===== src/rtl/imem_port_arbiter_if.sv =====
// Fetch / loader / RAM signal bundle for imem_port_arbiter.
// slave = arbiter side, master = fetch stage, loader and RAM side.
interface imem_port_arbiter_if #(
  parameter int WORD_AW = 7
);
  logic                fetch_req_i;
  logic [63:0]         fetch_addr_i;
  logic                fetch_ack_o;
  logic [79:0]         fetch_data_o;
  logic                fetch_error_o;
  logic                load_req_i;
  logic [63:0]         load_addr_i;
  logic [7:0]          load_data_i;
  logic                load_ack_o;
  logic                load_error_o;
  logic                mem_en_o;
  logic                mem_we_o;
  logic [WORD_AW-1:0]  mem_addr_o;
  logic [63:0]         mem_wdata_o;
  logic [7:0]          mem_wstrb_o;
  logic [63:0]         mem_rdata_i;

  modport slave (
    input  fetch_req_i, fetch_addr_i, load_req_i, load_addr_i, load_data_i, mem_rdata_i,
    output fetch_ack_o, fetch_data_o, fetch_error_o, load_ack_o, load_error_o,
           mem_en_o, mem_we_o, mem_addr_o, mem_wdata_o, mem_wstrb_o
  );

  modport master (
    output fetch_req_i, fetch_addr_i, load_req_i, load_addr_i, load_data_i, mem_rdata_i,
    input  fetch_ack_o, fetch_data_o, fetch_error_o, load_ack_o, load_error_o,
           mem_en_o, mem_we_o, mem_addr_o, mem_wdata_o, mem_wstrb_o
  );
endinterface


===== src/rtl/imem_port_arbiter.sv =====
// Shares one 64-bit single-port instruction RAM between 10-byte fetch windows and
// byte-wide loader writes. Loader port is present only when IMEM_LOADER_EN is defined.
module imem_port_arbiter #(
  parameter int MEM_BYTES = 1024,
  parameter int WORD_AW   = 7
) (
  input logic                clk_i,
  input logic                rst_n_i,
  imem_port_arbiter_if.slave bus
);

`ifdef IMEM_LOADER_EN
  typedef enum logic [2:0] {
    S_IDLE = 3'd0, S_RD1 = 3'd1, S_RD2 = 3'd2, S_RD3 = 3'd3, S_WR = 3'd4, S_DONE = 3'd5
  } state_t;
`else
  typedef enum logic [2:0] {
    S_IDLE = 3'd0, S_RD1 = 3'd1, S_RD2 = 3'd2, S_RD3 = 3'd3, S_DONE = 3'd5
  } state_t;
`endif

  localparam logic [63:0] FETCH_MAX   = 64'(MEM_BYTES - 10);
  localparam logic [63:0] LOAD_END    = 64'(MEM_BYTES);
  localparam logic        GRANT_FETCH = 1'b0;
  localparam logic        GRANT_LOAD  = 1'b1;

  state_t               r_state;
  logic                 r_last_grant;
  logic [WORD_AW-1:0]   r_w0_addr;
  logic [2:0]           r_off;
  logic                 r_three;
  logic                 r_tail;
  logic [63:0]          r_word0;
  logic [63:0]          r_word1;

  logic                 r_fetch_ack;
  logic [79:0]          r_fetch_data;
  logic                 r_fetch_err;
  logic                 r_load_ack;
  logic                 r_load_err;
  logic                 r_mem_en;
  logic                 r_mem_we;
  logic [WORD_AW-1:0]   r_mem_addr;
  logic [63:0]          r_mem_wdata;
  logic [7:0]           r_mem_wstrb;

  logic                 w_fetch_err;
  logic                 w_load_err;
  logic                 w_grant_load;
  logic [191:0]         w_cat;
  logic [191:0]         w_shifted;
  logic [79:0]          w_window;

  assign w_fetch_err = (bus.fetch_addr_i > FETCH_MAX);
  assign w_load_err  = (bus.load_addr_i >= LOAD_END);

`ifdef IMEM_LOADER_EN
  assign w_grant_load = bus.load_req_i && (!bus.fetch_req_i || (r_last_grant == GRANT_FETCH));
`else
  assign w_grant_load = 1'b0;
`endif

  // Window assembly: the word being returned this cycle is taken straight from the RAM.
  always_comb begin
    w_cat     = 192'd0;
    w_shifted = 192'd0;
    w_window  = 80'd0;
    if (r_tail) begin
      w_cat = {bus.mem_rdata_i, r_word1, r_word0};
    end else begin
      w_cat = {64'd0, bus.mem_rdata_i, r_word0};
    end
    w_shifted = w_cat >> {r_off, 3'b000};
    w_window  = w_shifted[79:0];
  end

  // Control FSM; every output is a register that defaults to zero each cycle.
  always_ff @(posedge clk_i) begin
    if (!rst_n_i) begin
      r_state      <= S_IDLE;
      r_last_grant <= GRANT_LOAD;
      r_w0_addr    <= '0;
      r_off        <= 3'd0;
      r_three      <= 1'b0;
      r_tail       <= 1'b0;
      r_word0      <= 64'd0;
      r_word1      <= 64'd0;
      r_fetch_ack  <= 1'b0;
      r_fetch_data <= 80'd0;
      r_fetch_err  <= 1'b0;
      r_load_ack   <= 1'b0;
      r_load_err   <= 1'b0;
      r_mem_en     <= 1'b0;
      r_mem_we     <= 1'b0;
      r_mem_addr   <= '0;
      r_mem_wdata  <= 64'd0;
      r_mem_wstrb  <= 8'd0;
    end else begin
      r_fetch_ack  <= 1'b0;
      r_fetch_data <= 80'd0;
      r_fetch_err  <= 1'b0;
      r_load_ack   <= 1'b0;
      r_load_err   <= 1'b0;
      r_mem_en     <= 1'b0;
      r_mem_we     <= 1'b0;
      r_mem_addr   <= '0;
      r_mem_wdata  <= 64'd0;
      r_mem_wstrb  <= 8'd0;
      case (r_state)
        S_IDLE: begin
`ifdef IMEM_LOADER_EN
          if (w_grant_load) begin
            r_last_grant <= GRANT_LOAD;
            if (w_load_err) begin
              r_load_ack <= 1'b1;
              r_load_err <= 1'b1;
              r_state    <= S_DONE;
            end else begin
              r_mem_en    <= 1'b1;
              r_mem_we    <= 1'b1;
              r_mem_addr  <= bus.load_addr_i[WORD_AW+2:3];
              r_mem_wdata <= {8{bus.load_data_i}};
              r_mem_wstrb <= 8'd1 << bus.load_addr_i[2:0];
              r_state     <= S_WR;
            end
          end else
`endif
          if (bus.fetch_req_i) begin
            r_last_grant <= GRANT_FETCH;
            if (w_fetch_err) begin
              r_fetch_ack <= 1'b1;
              r_fetch_err <= 1'b1;
              r_state     <= S_DONE;
            end else begin
              r_w0_addr  <= bus.fetch_addr_i[WORD_AW+2:3];
              r_off      <= bus.fetch_addr_i[2:0];
              r_three    <= (bus.fetch_addr_i[2:0] == 3'd7);
              r_tail     <= 1'b0;
              r_mem_en   <= 1'b1;
              r_mem_addr <= bus.fetch_addr_i[WORD_AW+2:3];
              r_state    <= S_RD1;
            end
          end else begin
            r_state <= S_IDLE;
          end
        end
        S_RD1: begin
          r_mem_en   <= 1'b1;
          r_mem_addr <= r_w0_addr + WORD_AW'(1);
          r_state    <= S_RD2;
        end
        S_RD2: begin
          r_word0 <= bus.mem_rdata_i;
          if (r_three) begin
            r_mem_en   <= 1'b1;
            r_mem_addr <= r_w0_addr + WORD_AW'(2);
          end else begin
            r_mem_en <= 1'b0;
          end
          r_state <= S_RD3;
        end
        // A three-word window spends a second cycle here draining the last read.
        S_RD3: begin
          if (r_three && !r_tail) begin
            r_word1 <= bus.mem_rdata_i;
            r_tail  <= 1'b1;
            r_state <= S_RD3;
          end else begin
            r_fetch_ack  <= 1'b1;
            r_fetch_data <= w_window;
            r_tail       <= 1'b0;
            r_state      <= S_DONE;
          end
        end
`ifdef IMEM_LOADER_EN
        S_WR: begin
          r_load_ack <= 1'b1;
          r_state    <= S_DONE;
        end
`endif
        S_DONE: begin
          r_state <= S_IDLE;
        end
        default: begin
          r_state <= S_IDLE;
        end
      endcase
    end
  end

  assign bus.fetch_ack_o   = r_fetch_ack;
  assign bus.fetch_data_o  = r_fetch_data;
  assign bus.fetch_error_o = r_fetch_err;
  assign bus.load_ack_o    = r_load_ack;
  assign bus.load_error_o  = r_load_err;
  assign bus.mem_en_o      = r_mem_en;
  assign bus.mem_we_o      = r_mem_we;
  assign bus.mem_addr_o    = r_mem_addr;
  assign bus.mem_wdata_o   = r_mem_wdata;
  assign bus.mem_wstrb_o   = r_mem_wstrb;

endmodule


===== src/flat_wrapper.sv =====
// flat-port wrapper written by rule: the top's interface ports become plain ports
module imem_port_arbiter_flat 
#(
  parameter int MEM_BYTES = 1024,
  parameter int WORD_AW   = 7
)
  (clk_i, rst_n_i, bus_fetch_req_i, bus_fetch_addr_i, bus_load_req_i, bus_load_addr_i, bus_load_data_i, bus_mem_rdata_i, bus_fetch_ack_o, bus_fetch_data_o, bus_fetch_error_o, bus_load_ack_o, bus_load_error_o, bus_mem_en_o, bus_mem_we_o, bus_mem_addr_o, bus_mem_wdata_o, bus_mem_wstrb_o);
  imem_port_arbiter_if #(.WORD_AW(WORD_AW)) bus_i ();
  input logic clk_i;
  input logic rst_n_i;
  input wire logic [$bits(bus_i.fetch_req_i)-1:0] bus_fetch_req_i;
  input wire logic [$bits(bus_i.fetch_addr_i)-1:0] bus_fetch_addr_i;
  input wire logic [$bits(bus_i.load_req_i)-1:0] bus_load_req_i;
  input wire logic [$bits(bus_i.load_addr_i)-1:0] bus_load_addr_i;
  input wire logic [$bits(bus_i.load_data_i)-1:0] bus_load_data_i;
  input wire logic [$bits(bus_i.mem_rdata_i)-1:0] bus_mem_rdata_i;
  output wire logic [$bits(bus_i.fetch_ack_o)-1:0] bus_fetch_ack_o;
  output wire logic [$bits(bus_i.fetch_data_o)-1:0] bus_fetch_data_o;
  output wire logic [$bits(bus_i.fetch_error_o)-1:0] bus_fetch_error_o;
  output wire logic [$bits(bus_i.load_ack_o)-1:0] bus_load_ack_o;
  output wire logic [$bits(bus_i.load_error_o)-1:0] bus_load_error_o;
  output wire logic [$bits(bus_i.mem_en_o)-1:0] bus_mem_en_o;
  output wire logic [$bits(bus_i.mem_we_o)-1:0] bus_mem_we_o;
  output wire logic [$bits(bus_i.mem_addr_o)-1:0] bus_mem_addr_o;
  output wire logic [$bits(bus_i.mem_wdata_o)-1:0] bus_mem_wdata_o;
  output wire logic [$bits(bus_i.mem_wstrb_o)-1:0] bus_mem_wstrb_o;
  assign bus_i.fetch_req_i = bus_fetch_req_i;
  assign bus_i.fetch_addr_i = bus_fetch_addr_i;
  assign bus_i.load_req_i = bus_load_req_i;
  assign bus_i.load_addr_i = bus_load_addr_i;
  assign bus_i.load_data_i = bus_load_data_i;
  assign bus_i.mem_rdata_i = bus_mem_rdata_i;
  assign bus_fetch_ack_o = bus_i.fetch_ack_o;
  assign bus_fetch_data_o = bus_i.fetch_data_o;
  assign bus_fetch_error_o = bus_i.fetch_error_o;
  assign bus_load_ack_o = bus_i.load_ack_o;
  assign bus_load_error_o = bus_i.load_error_o;
  assign bus_mem_en_o = bus_i.mem_en_o;
  assign bus_mem_we_o = bus_i.mem_we_o;
  assign bus_mem_addr_o = bus_i.mem_addr_o;
  assign bus_mem_wdata_o = bus_i.mem_wdata_o;
  assign bus_mem_wstrb_o = bus_i.mem_wstrb_o;
  imem_port_arbiter #(.MEM_BYTES(MEM_BYTES), .WORD_AW(WORD_AW)) u_core (.clk_i(clk_i), .rst_n_i(rst_n_i), .bus(bus_i));
endmodule

===== config.mk =====
export PLATFORM = asap7
export DESIGN_NAME = imem_port_arbiter_flat
export DESIGN_NICKNAME = d
export VERILOG_FILES = /design/src/rtl/imem_port_arbiter_if.sv /design/src/rtl/imem_port_arbiter.sv /design/src/flat_wrapper.sv
export SDC_FILE = /design/constraint.sdc
export NUM_CORES = 1
export LEC_CHECK = 0
export ABC_CLOCK_PERIOD_IN_PS = 390
export BUFFER_PORTS_ARGS = -buffer_cell BUFx2_ASAP7_75t_R
export CAP_MARGIN = 15
export CORE_MARGIN = 1
export CORE_UTILIZATION = 45
export CORNER = TC
export DETAILED_ROUTE_END_ITERATION = 8
export GPL_TIMING_DRIVEN = 0
export PLACE_DENSITY = 0.69
export REMOVE_ABC_BUFFERS = 1
export SETUP_SLACK_MARGIN = 50.0
export SKIP_CTS_REPAIR_TIMING = 1
export SLEW_MARGIN = 10
export SYNTH_ARGS = -nofsm -noshare
export SYNTH_HDL_FRONTEND = slang
export SYNTH_SLANG_ARGS = --single-unit

===== constraint.sdc =====
# times in ps, capacitances in fF
create_clock -name clk_i -period 390 [get_ports clk_i]
set_clock_uncertainty 15 [all_clocks]
set_input_delay 19.5 -clock clk_i [delete_from_list [all_inputs] [get_ports clk_i]]
set_output_delay 19.5 -clock clk_i [all_outputs]
set_load 0.5 [all_outputs]

Yosys cells after proc, flatten, opt, wreduce, memory -nomap -nowiden:

Cells that the tools add are included.
Widths: inputs -> output; s select.

* add/sub/neg operators: 2
* order comparisons: 1
* equal/unequal tests: 6
* shift-type cells: 1
* mux-type cells: 21
* bitwise operators: 3
* reduce and logical (&&, ||, !) cells: 9

Operators with widths (number)
* $mux 192: 1
* $shr 192x6->80: 1
* $gt 64x10->1 const B: 1
* $mux 7: 3
* $pmux 7 s3: 1
* $pmux 3 s4: 1
* $mux 1: 9
* $mux 3: 3
* $add 7x1->7 const B: 1
* $add 7x2->7 const B: 1
* $eq 3x2->1 const B: 2
* $reduce_and 3->1: 2
* $ne 2x2->1 const B: 2
* $pmux 1 s2: 2
* $reduce_and 2->1: 2
* $eq 3x1->1 const B: 1
* $eq 3x3->1 const B: 1
* $logic_not 3->1: 1
* $not 1->1: 3
* $pmux 1 s3: 1
* $reduce_or 3->1: 1
* $reduce_bool 2->1: 1
* $logic_and 1x1->1: 1
* $logic_not 1->1: 1

* register bits after elaboration: 233
* input port bits: 204
* output and inout bits: 165
* word-level logic and storage cells: 55

Logic depth before layout (Yosys ltp):

Gate-level depths: netlist of run 1.

* depth after elaboration: 4
* mapped depth: 9
* gate-level depth less buffers: 6

Least setup slack after synthesis of run 1:

OpenSTA, ideal clock, no wires.

* path type: reg-to-reg
* start: register u_core.r_off[0]
* end: register u_core.r_fetch_data[37] (netlist: u_core.bus.fetch_data_o[37])
* data arrival time: 289.5 ps
* slack: 78.7 ps
* stages on the path, launching flop included: 9
* path buffers: 4
* clock period less this slack: 311.3 ps
* cell sequence: DFFHQNx1 -> BUFx3 -> BUFx3 -> BUFx3 -> BUFx3 -> NAND2x1 -> OA211x2 -> AO21x1 -> OA211x2

* cells in the longest elaborated chain, start to end: 1

Ends and longest elaborated chain
* start: declaration: line imem_port_arbiter.sv:30 `logic [2:0] r_off;`
* start signal: assignment: line imem_port_arbiter.sv:136 `r_off <= bus.fetch_addr_i[2:0];`
* $shr 192x6->80: line imem_port_arbiter.sv:73 `w_shifted = w_cat >> {r_off, 3'b000};`
* end signal: assignment: line imem_port_arbiter.sv:170 `r_fetch_data <= w_window;`
* end: declaration: line imem_port_arbiter.sv:37 `logic [79:0] r_fetch_data;`

Every way passes these cells.
A chain may end at the register's enable or synchronous reset.

Worst setup path after layout of run 1:

* start: register u_core.r_tail
* end: register u_core.r_fetch_data[14] (netlist: u_core.bus.fetch_data_o[14])

* cells in the longest elaborated chain, start to end: 3

Ends and longest elaborated chain
* start: declaration: line imem_port_arbiter.sv:32 `logic r_tail;`
* start signal: assignment: line imem_port_arbiter.sv:85 `r_tail <= 1'b0;`
* start signal: assignment: line imem_port_arbiter.sv:138 `r_tail <= 1'b0;`
* start signal: assignment: line imem_port_arbiter.sv:166 `r_tail <= 1'b1;`
* parallel branches: the longest is 3 deep, another holds $mux 192

Several ways; the timed one is not identified.

==> reports/metrics.cfg, run 1 <==
[outcome]
status=complete, no violations

[critical_path]
worst_setup_path_start_kind=flop
crit_chain=BUFx16f, CKINVDCx16, BUFx16f, OA21x2, AND4x2, BUFx12f, BUFx12f, BUFx12f, OA21x2, OA21x2
crit_required_ps=443
crit_fanout=8
crit_type=reg2reg
ff2ff_path_depth=10
max_stage_delay_ps=82
slowest_stage=DFFHQNx3
r2r_start=u_core.r_tail
r2r_setup_slack_ps=18
crit_path_start=u_core.r_tail
crit_buf_inv=6
critPathArrivalTime_ps=425
endpoint_kind=flop
crit_path_end=u_core.bus.fetch_data_o[14]
path_delay_family=buffers and inverters
r2r_end=u_core.bus.fetch_data_o[14]
path_depth=10

[sta]
clock.fmax_ghz=2.686
setup_viol=0
worst_slew_pin_slew_ps=117.1
drv_slew=0
fin_hold_ws_ps=1.065
setup_ws_ps=17.74
hold_viol=0
slew-limit-headroom=0.6341
fin_setup_tns_ps=0
rsz0062_at_grt=yes
finalCritPeriodShare=0.9545
period_needed_ps=372.3

[layout]
final_area_um2=272.0
n_fill_cell=2406
layout-drive-gt1-share=0.5735
layout-area-overhead-vs-synth_pct=28.27
diodes=0
nNetsFinal=2487

[placed_design]
dpl_worst_slack_ps=-232.4
hpwl_mm=3.298
io_buffers=220
gp_congestion=0.5710
dpl_cell_area_um2=230.0

[synthesis]
yosysWarnings=1
synth_commonest_cells=OA211x2, DFFHQNx1, BUFx2
syn_inst=1813
synthArstFlopShare=0
synth_seq_cells=233
seq_area_frac_synth=0.3204
netlist_area_um2=212.0
synth.most_common_cell=OA211x2
synth_ff_type=DFFHQNx1
synth_area_per_cell_um2=0.1170
yosysTopAreaCell=DFFHQNx1
synth.distinct_cells=32
synth_area_leaders=DFFHQNx1, OA211x2, NAND2x1
synth_top_area_share=0.3204

[grt]
grt_pass1_vias=14580
grt_max_degree=67
grt_pass1_wl_mm=7.164
overflow=0
track_usage=0.09505

[pwr]
leakagePower_nw=332.6
power_mw=1.542
pwr_density_cell_mw_per_mm2=5669
peakVddDrop_mv=5.631

[drt]
wl_m2_mm=2.022
routed_wl_mm=5.736
route.detailed.wl_per_inst_um=2.340
first_pass_iters=6
top_layer=M5
wl_m3_mm=2.933
drtAntennaViolNets=0
via_per_inst=7.289
drc=0
vias=17870
wl_m4_um=606
initialDrtViolationCount=393

[clock_network]
cts-root-buf=BUFx8
cts_sinks=233
clkTransAtPathRegs_ps=18
h-tree-depth=1
cts_buffer_depth=3
cts_tree=done
numCtsBuffers=15
insertion_delay_ps=84

[die]
coreArea_um2=467.7
die_y_um=23.71
ios=369
start_util=0.4533
die_area_um2=562.0
std_cell_rows=80
die_x_um=23.71

[worst_hold_path]
hold_path.class=in2reg

[flow_run]
drv_cap=0

## cell type report
type	count	area, um2	area share
tie	75	3.281	0.01206
timing repair buffer	604	61.28	0.2253
timing repair inverter	6	0.7436	0.002734
sequential	233	68.06	0.2502
inverter	194	9.827	0.03613
clock inverter	3	0.2187	0.0008041
tap	160	4.666	0.01715
multi-input combinational	1154	118.7	0.4365
clock buffer	22	5.190	0.01908
## worst reg2reg max path: stages, from the launching register on
cell,delay (ps)
DFFHQNx3,82
BUFx16f,33
CKINVDCx16,19
BUFx16f,21
OA21x2,25
AND4x2,43
BUFx12f,24
BUFx12f,29
BUFx12f,21
OA21x2,23
OA21x2,21
## stage by stage
| stage | util | instances |
|---|---|---|
| after detailed placement | 0.4917 | 2080 |
| after global placement | 0.4680 | 2036 |
| after CTS | 0.5033 | 2105 |
| final | 0.5815 | 2451 |
| after global routing | 0.5815 | 2451 |
| after floorplan | - | 1656 |
## metal layers
metal | up-vias | track usage
M2 | 9544 | 0.2103
M3 | 1200 | 0.1977
M5 | 0 | 0.02452
M4 | 181 | 0.02937
M6 | 0 | 0
M7 | - | 0
M1 | 6940 | -
## cells in the final DEF, fill, tap and decap left out, types with 10 or more instances in the layout
cell type and count:
OR2x2 110, OA211x2 281, DFFHQNx1 229, AO211x2 23, NOR2x1 12, TIELOx1 75, BUFx8 12, OA21x2 84
BUFx2 460, BUFx16f 36, AND2x2 155, INVx1 189, NAND2x1 192, AO21x1 167, OR4x1 10, BUFx12f 30
BUFx6f 26, BUFx4f 12, BUFx3 38, AOI211x1 18, AOI21x1 29, AND3x1 25
## where the power goes
part / switching [mW] / leakage [nW] / total, mW / internal, mW
logic: 0.105 / 273 / 0.254 / 0.149
registers: 0.0162 / 51.5 / 0.755 / 0.739
clock network: 0.258 / 8.07 / 0.533 / 0.275
total: 0.378 / 333 / 1.54 / 1.16
## state kept, by name, summed over array words and instances, names as in the netlist
register,cells
u_core.r_state,3
u_core.r_w0_addr,7
u_core.bus.fetch_ack_o,1
u_core.r_tail,1
u_core.r_word0,64
u_core.r_word1,64
u_core.bus.mem_en_o,1
u_core.bus.mem_addr_o,7
u_core.bus.fetch_error_o,1
u_core.bus.fetch_data_o,80
u_core.r_three,1
u_core.r_off,3
## logic make-up (layout without fill, tap and decap cells)
kind of cell / after synthesis / in the layout / synth area share
AO/OA/AOI/OAI: 624 / 624 / 0.3376
flip-flops: 233 / 233 / 0.3204
AND/OR/NAND/NOR: 530 / 530 / 0.2212
buffers and inverters: 425 / 829 / 0.1205
other: 1 / 75 / 0.0002063
## worst min path at each step
stage | from | endpoint | slack, ps | depth (start not counted)
2_1_floorplan | rst_n_i | u_core.r_tail | 11 | 1
3_3_place_gp | bus_fetch_addr_i[39] | u_core.bus.fetch_error_o | 41 | 3
3_5_place_dp | bus_fetch_addr_i[39] | u_core.bus.fetch_error_o | 41 | 3
4_1_cts | bus_fetch_addr_i[39] | u_core.bus.fetch_error_o | -52 | 3
5_1_grt | bus_fetch_req_i | u_core.r_state[0] | 1 | 5
6_report | bus_fetch_req_i | u_core.r_state[0] | 1 | 5
No activity file was read; power rests on OpenSTA's default activity.
==> run 2, diff against run 1 <==
--- a/config.mk
+++ b/config.mk
@@ -15,7 +15,6 @@
 export GPL_TIMING_DRIVEN = 0
 export PLACE_DENSITY = 0.69
 export REMOVE_ABC_BUFFERS = 1
-export SETUP_SLACK_MARGIN = 50.0
 export SKIP_CTS_REPAIR_TIMING = 1
 export SLEW_MARGIN = 10
 export SYNTH_ARGS = -nofsm -noshare
==> run 2 against run 1 <==
  * Sequential share of layout area rose by 1.1 points
  * Non-clock buffer count fell by 62
  * Die area did not move
  * Clock power barely moved
  * First-iteration DRC count rose by 7.4%
  * Sequential cell count did not move
  * Count of clock-buffer cells in the layout did not move
  * Worst setup slack got worse by 17 ps
  * Via count fell by 3.6%
  * Utilization fell by 2.5 points
  * Worst hold slack improved by 0.47 ps
  * Global-route usage did not move
  * Critical path type unchanged
  * Largest cell class unchanged
  * Largest power group unchanged
==> reports/metrics.cfg, run 2 (same netlist as run 1, synthesis figures left out) <==
[pwr]
power_mw=1.537  ; -0.32%
p_int_mw=1.161  ; -0.18%
combPwrFrac=0.163  ; -0.002
seqPwrFrac=0.491  ; about the same
peakVddDrop_mv=5.554  ; -1.4%
pwr_density_cell_mw_per_mm2=5905  ; +4.2%
p_clk_frac=0.346  ; about the same
leakagePower_nw=300.2  ; -9.7%
power.switching_mw=0.3757  ; -0.75%
swShare=0.2444  ; -0.001060

[die]
die_y_um=23.71  ; unchanged
die_x_um=23.71  ; unchanged
coreArea_um2=467.7  ; unchanged
die_area_um2=562.0  ; unchanged
std_cell_rows=80  ; unchanged
start_util=0.4533  ; unchanged
ios=369  ; unchanged

[grt]
use_m4=0.02937  ; unchanged
grt_pass1_vias=14580  ; unchanged
overflow=0  ; unchanged
grt_pass1_wl_mm=7.164  ; unchanged
grt_max_degree=67  ; unchanged
use_m3=0.1977  ; unchanged
top_usage_layer=M2
use_m2=0.2103  ; unchanged
track_usage=0.09505  ; unchanged

[critical_path]
worst_setup_path_start_kind=flop
crit_type=reg2reg
critPathArrivalTime_ps=441  ; +16 ps
crit_chain=BUFx16f, BUFx16f, BUFx16f, CKINVDCx16, BUFx24, AO21x1, AO211x2, OA21x2, OR2x2, OA211x2
crit_top_cell=BUFx16f
endpoint_kind=flop
crit_required_ps=442  ; about the same
path_delay_family=buffers and inverters
max_stage_delay_ps=80  ; -2 ps
crit_buf_inv=5  ; -1
slowest_stage=DFFHQNx3
crit_fanout=38  ; +30

[drt]
route.detailed.wl_per_inst_um=2.202  ; -5.9%
wl_m3_mm=2.655  ; -9.5%
wl_m2_mm=1.917  ; -5.2%
initialDrtViolationCount=422  ; +7.4%
wl_m4_um=528  ; -13%
drtAntennaViolNets=0  ; unchanged
vias=17220  ; -3.6%
drc=0  ; unchanged
first_pass_iters=4  ; -2
routed_wl_mm=5.255  ; -8.4%
via_per_inst=7.217  ; -0.98%

[layout]
layout-area-overhead-vs-synth_pct=22.74
n_fill_cell=2454  ; +2.0%
final_cell_mix=BUFx2, OA211x2, DFFHQNx1
diodes=0  ; unchanged
utilization=0.5564  ; -0.02506
final_common_cell=BUFx2
layout-drive-gt1-share=0.5606  ; -0.01290
seq_area_um2=68.06  ; unchanged
nNetsFinal=2422  ; -2.6%
largest_register_ff_count=80  ; unchanged
instances_no_fill=2386  ; -2.7%
multiInputGateArea_um2=118.5  ; -0.16%

[sta]
period_needed_ps=389.5  ; +17.24 ps
setup_viol=0  ; unchanged
clock.fmax_ghz=2.567  ; -4.4%
finalCritPeriodShare=0.9987  ; +0.04420
drv_slew=0  ; unchanged
worst_slew_pin_slew_ps=95.16  ; -21.92 ps
hold_viol=0  ; unchanged
slew-limit-headroom=0.7026  ; +0.06849

[outcome]
status=complete, no violations

[flow_run]
drv_cap=0  ; unchanged

[clock_network]
numCtsBuffers=15  ; unchanged
cts_buffer_depth=3  ; unchanged
cts_sinks=233  ; unchanged
clkTransAtPathRegs_ps=17  ; about the same
cts_tree=done
insertion_delay_ps=84  ; about the same
h-tree-depth=1  ; unchanged
cts-root-buf=BUFx8

[worst_hold_path]
hold_path.class=in2reg

[placed_design]
hpwl_mm=3.298  ; unchanged
io_buffers=220  ; unchanged
dp.cells=2080  ; unchanged
gp_congestion=0.5710  ; unchanged

==> run 2: cell types whose count changed in the layout (fill, tap and decap cells not counted), moves of 2 or more <==
cell	delta
BUFx4	-2
AND2x2	+3
BUFx4f	-7
BUFx12f	-26
BUFx3	-17
AND2x4	-3
BUFx6f	-9
INVx6	-2
BUFx8	-2
==> run 2: worst reg2reg max path: cells and delay by family (launching register included) <==
family | cells | stage delay (ps)
compound gates | 4 | 106
buf+inv | 5 | 152
flops | 1 | 80
simple gates | 1 | 20
==> run 2: worst paths after layout <==
check	from	end	slack [ps]	depth (start not counted)
worst max-delay path	u_core.r_off[0]	u_core.bus.fetch_data_o[44]	0.5	10
worst min-delay path	bus_fetch_req_i	u_core.r_state[0]	2	5
worst max register to register	u_core.r_off[0]	u_core.bus.fetch_data_o[44]	0.5	10
worst min register to register	u_core.r_w0_addr[5]	u_core.bus.mem_addr_o[5]	59	2
==> run 2: per-layer routing <==
layer	up-vias	share of wire
M3	1019	0.51
M1	6810	-
M4	158	0.10
M6	0	0
M7	-	0
M2	9233	0.36
M5	0	0.029
==> run 2: layout make-up <==
class / instances / area share
Tie cell: 75 / 0.01261
Sequential cell: 233 / 0.2615
Clock buffer: 22 / 0.01994
Inverter: 194 / 0.03647
Multi-Input combinational cell: 1154 / 0.4554
Timing Repair Buffer: 542 / 0.1939
Tap cell: 160 / 0.01793
Timing Repair inverter: 3 / 0.001345
Clock inverter: 3 / 0.0008403
==> run 2: metrics by stage <==
step           setup slack, ps  cell area, um2  setup TNS, ps  hold WS (ps)
3_3_place_gp             -2079           218.9        -273010         40.78
4_1_cts                 -231.1           235.4         -19764        -51.59
3_5_place_dp            -232.4           230.0         -19777         40.88
6_report                0.5041           260.3              0         1.534
5_1_grt                 -2.929           260.3         -10.21        0.8389
2_1_floorplan            -1502           198.2        -185869         11.48
==> run 2: power by group through the flow <==
stage,logic [mW],clock network [mW],registers (mW)
3_3_place_gp,0.211,0,0.779
5_1_grt,0.262,0.557,0.755
6_report,0.250,0.531,0.755
4_1_cts,0.205,0.536,0.756
2_1_floorplan,0.156,0,0.777
3_5_place_dp,0.204,0,0.779
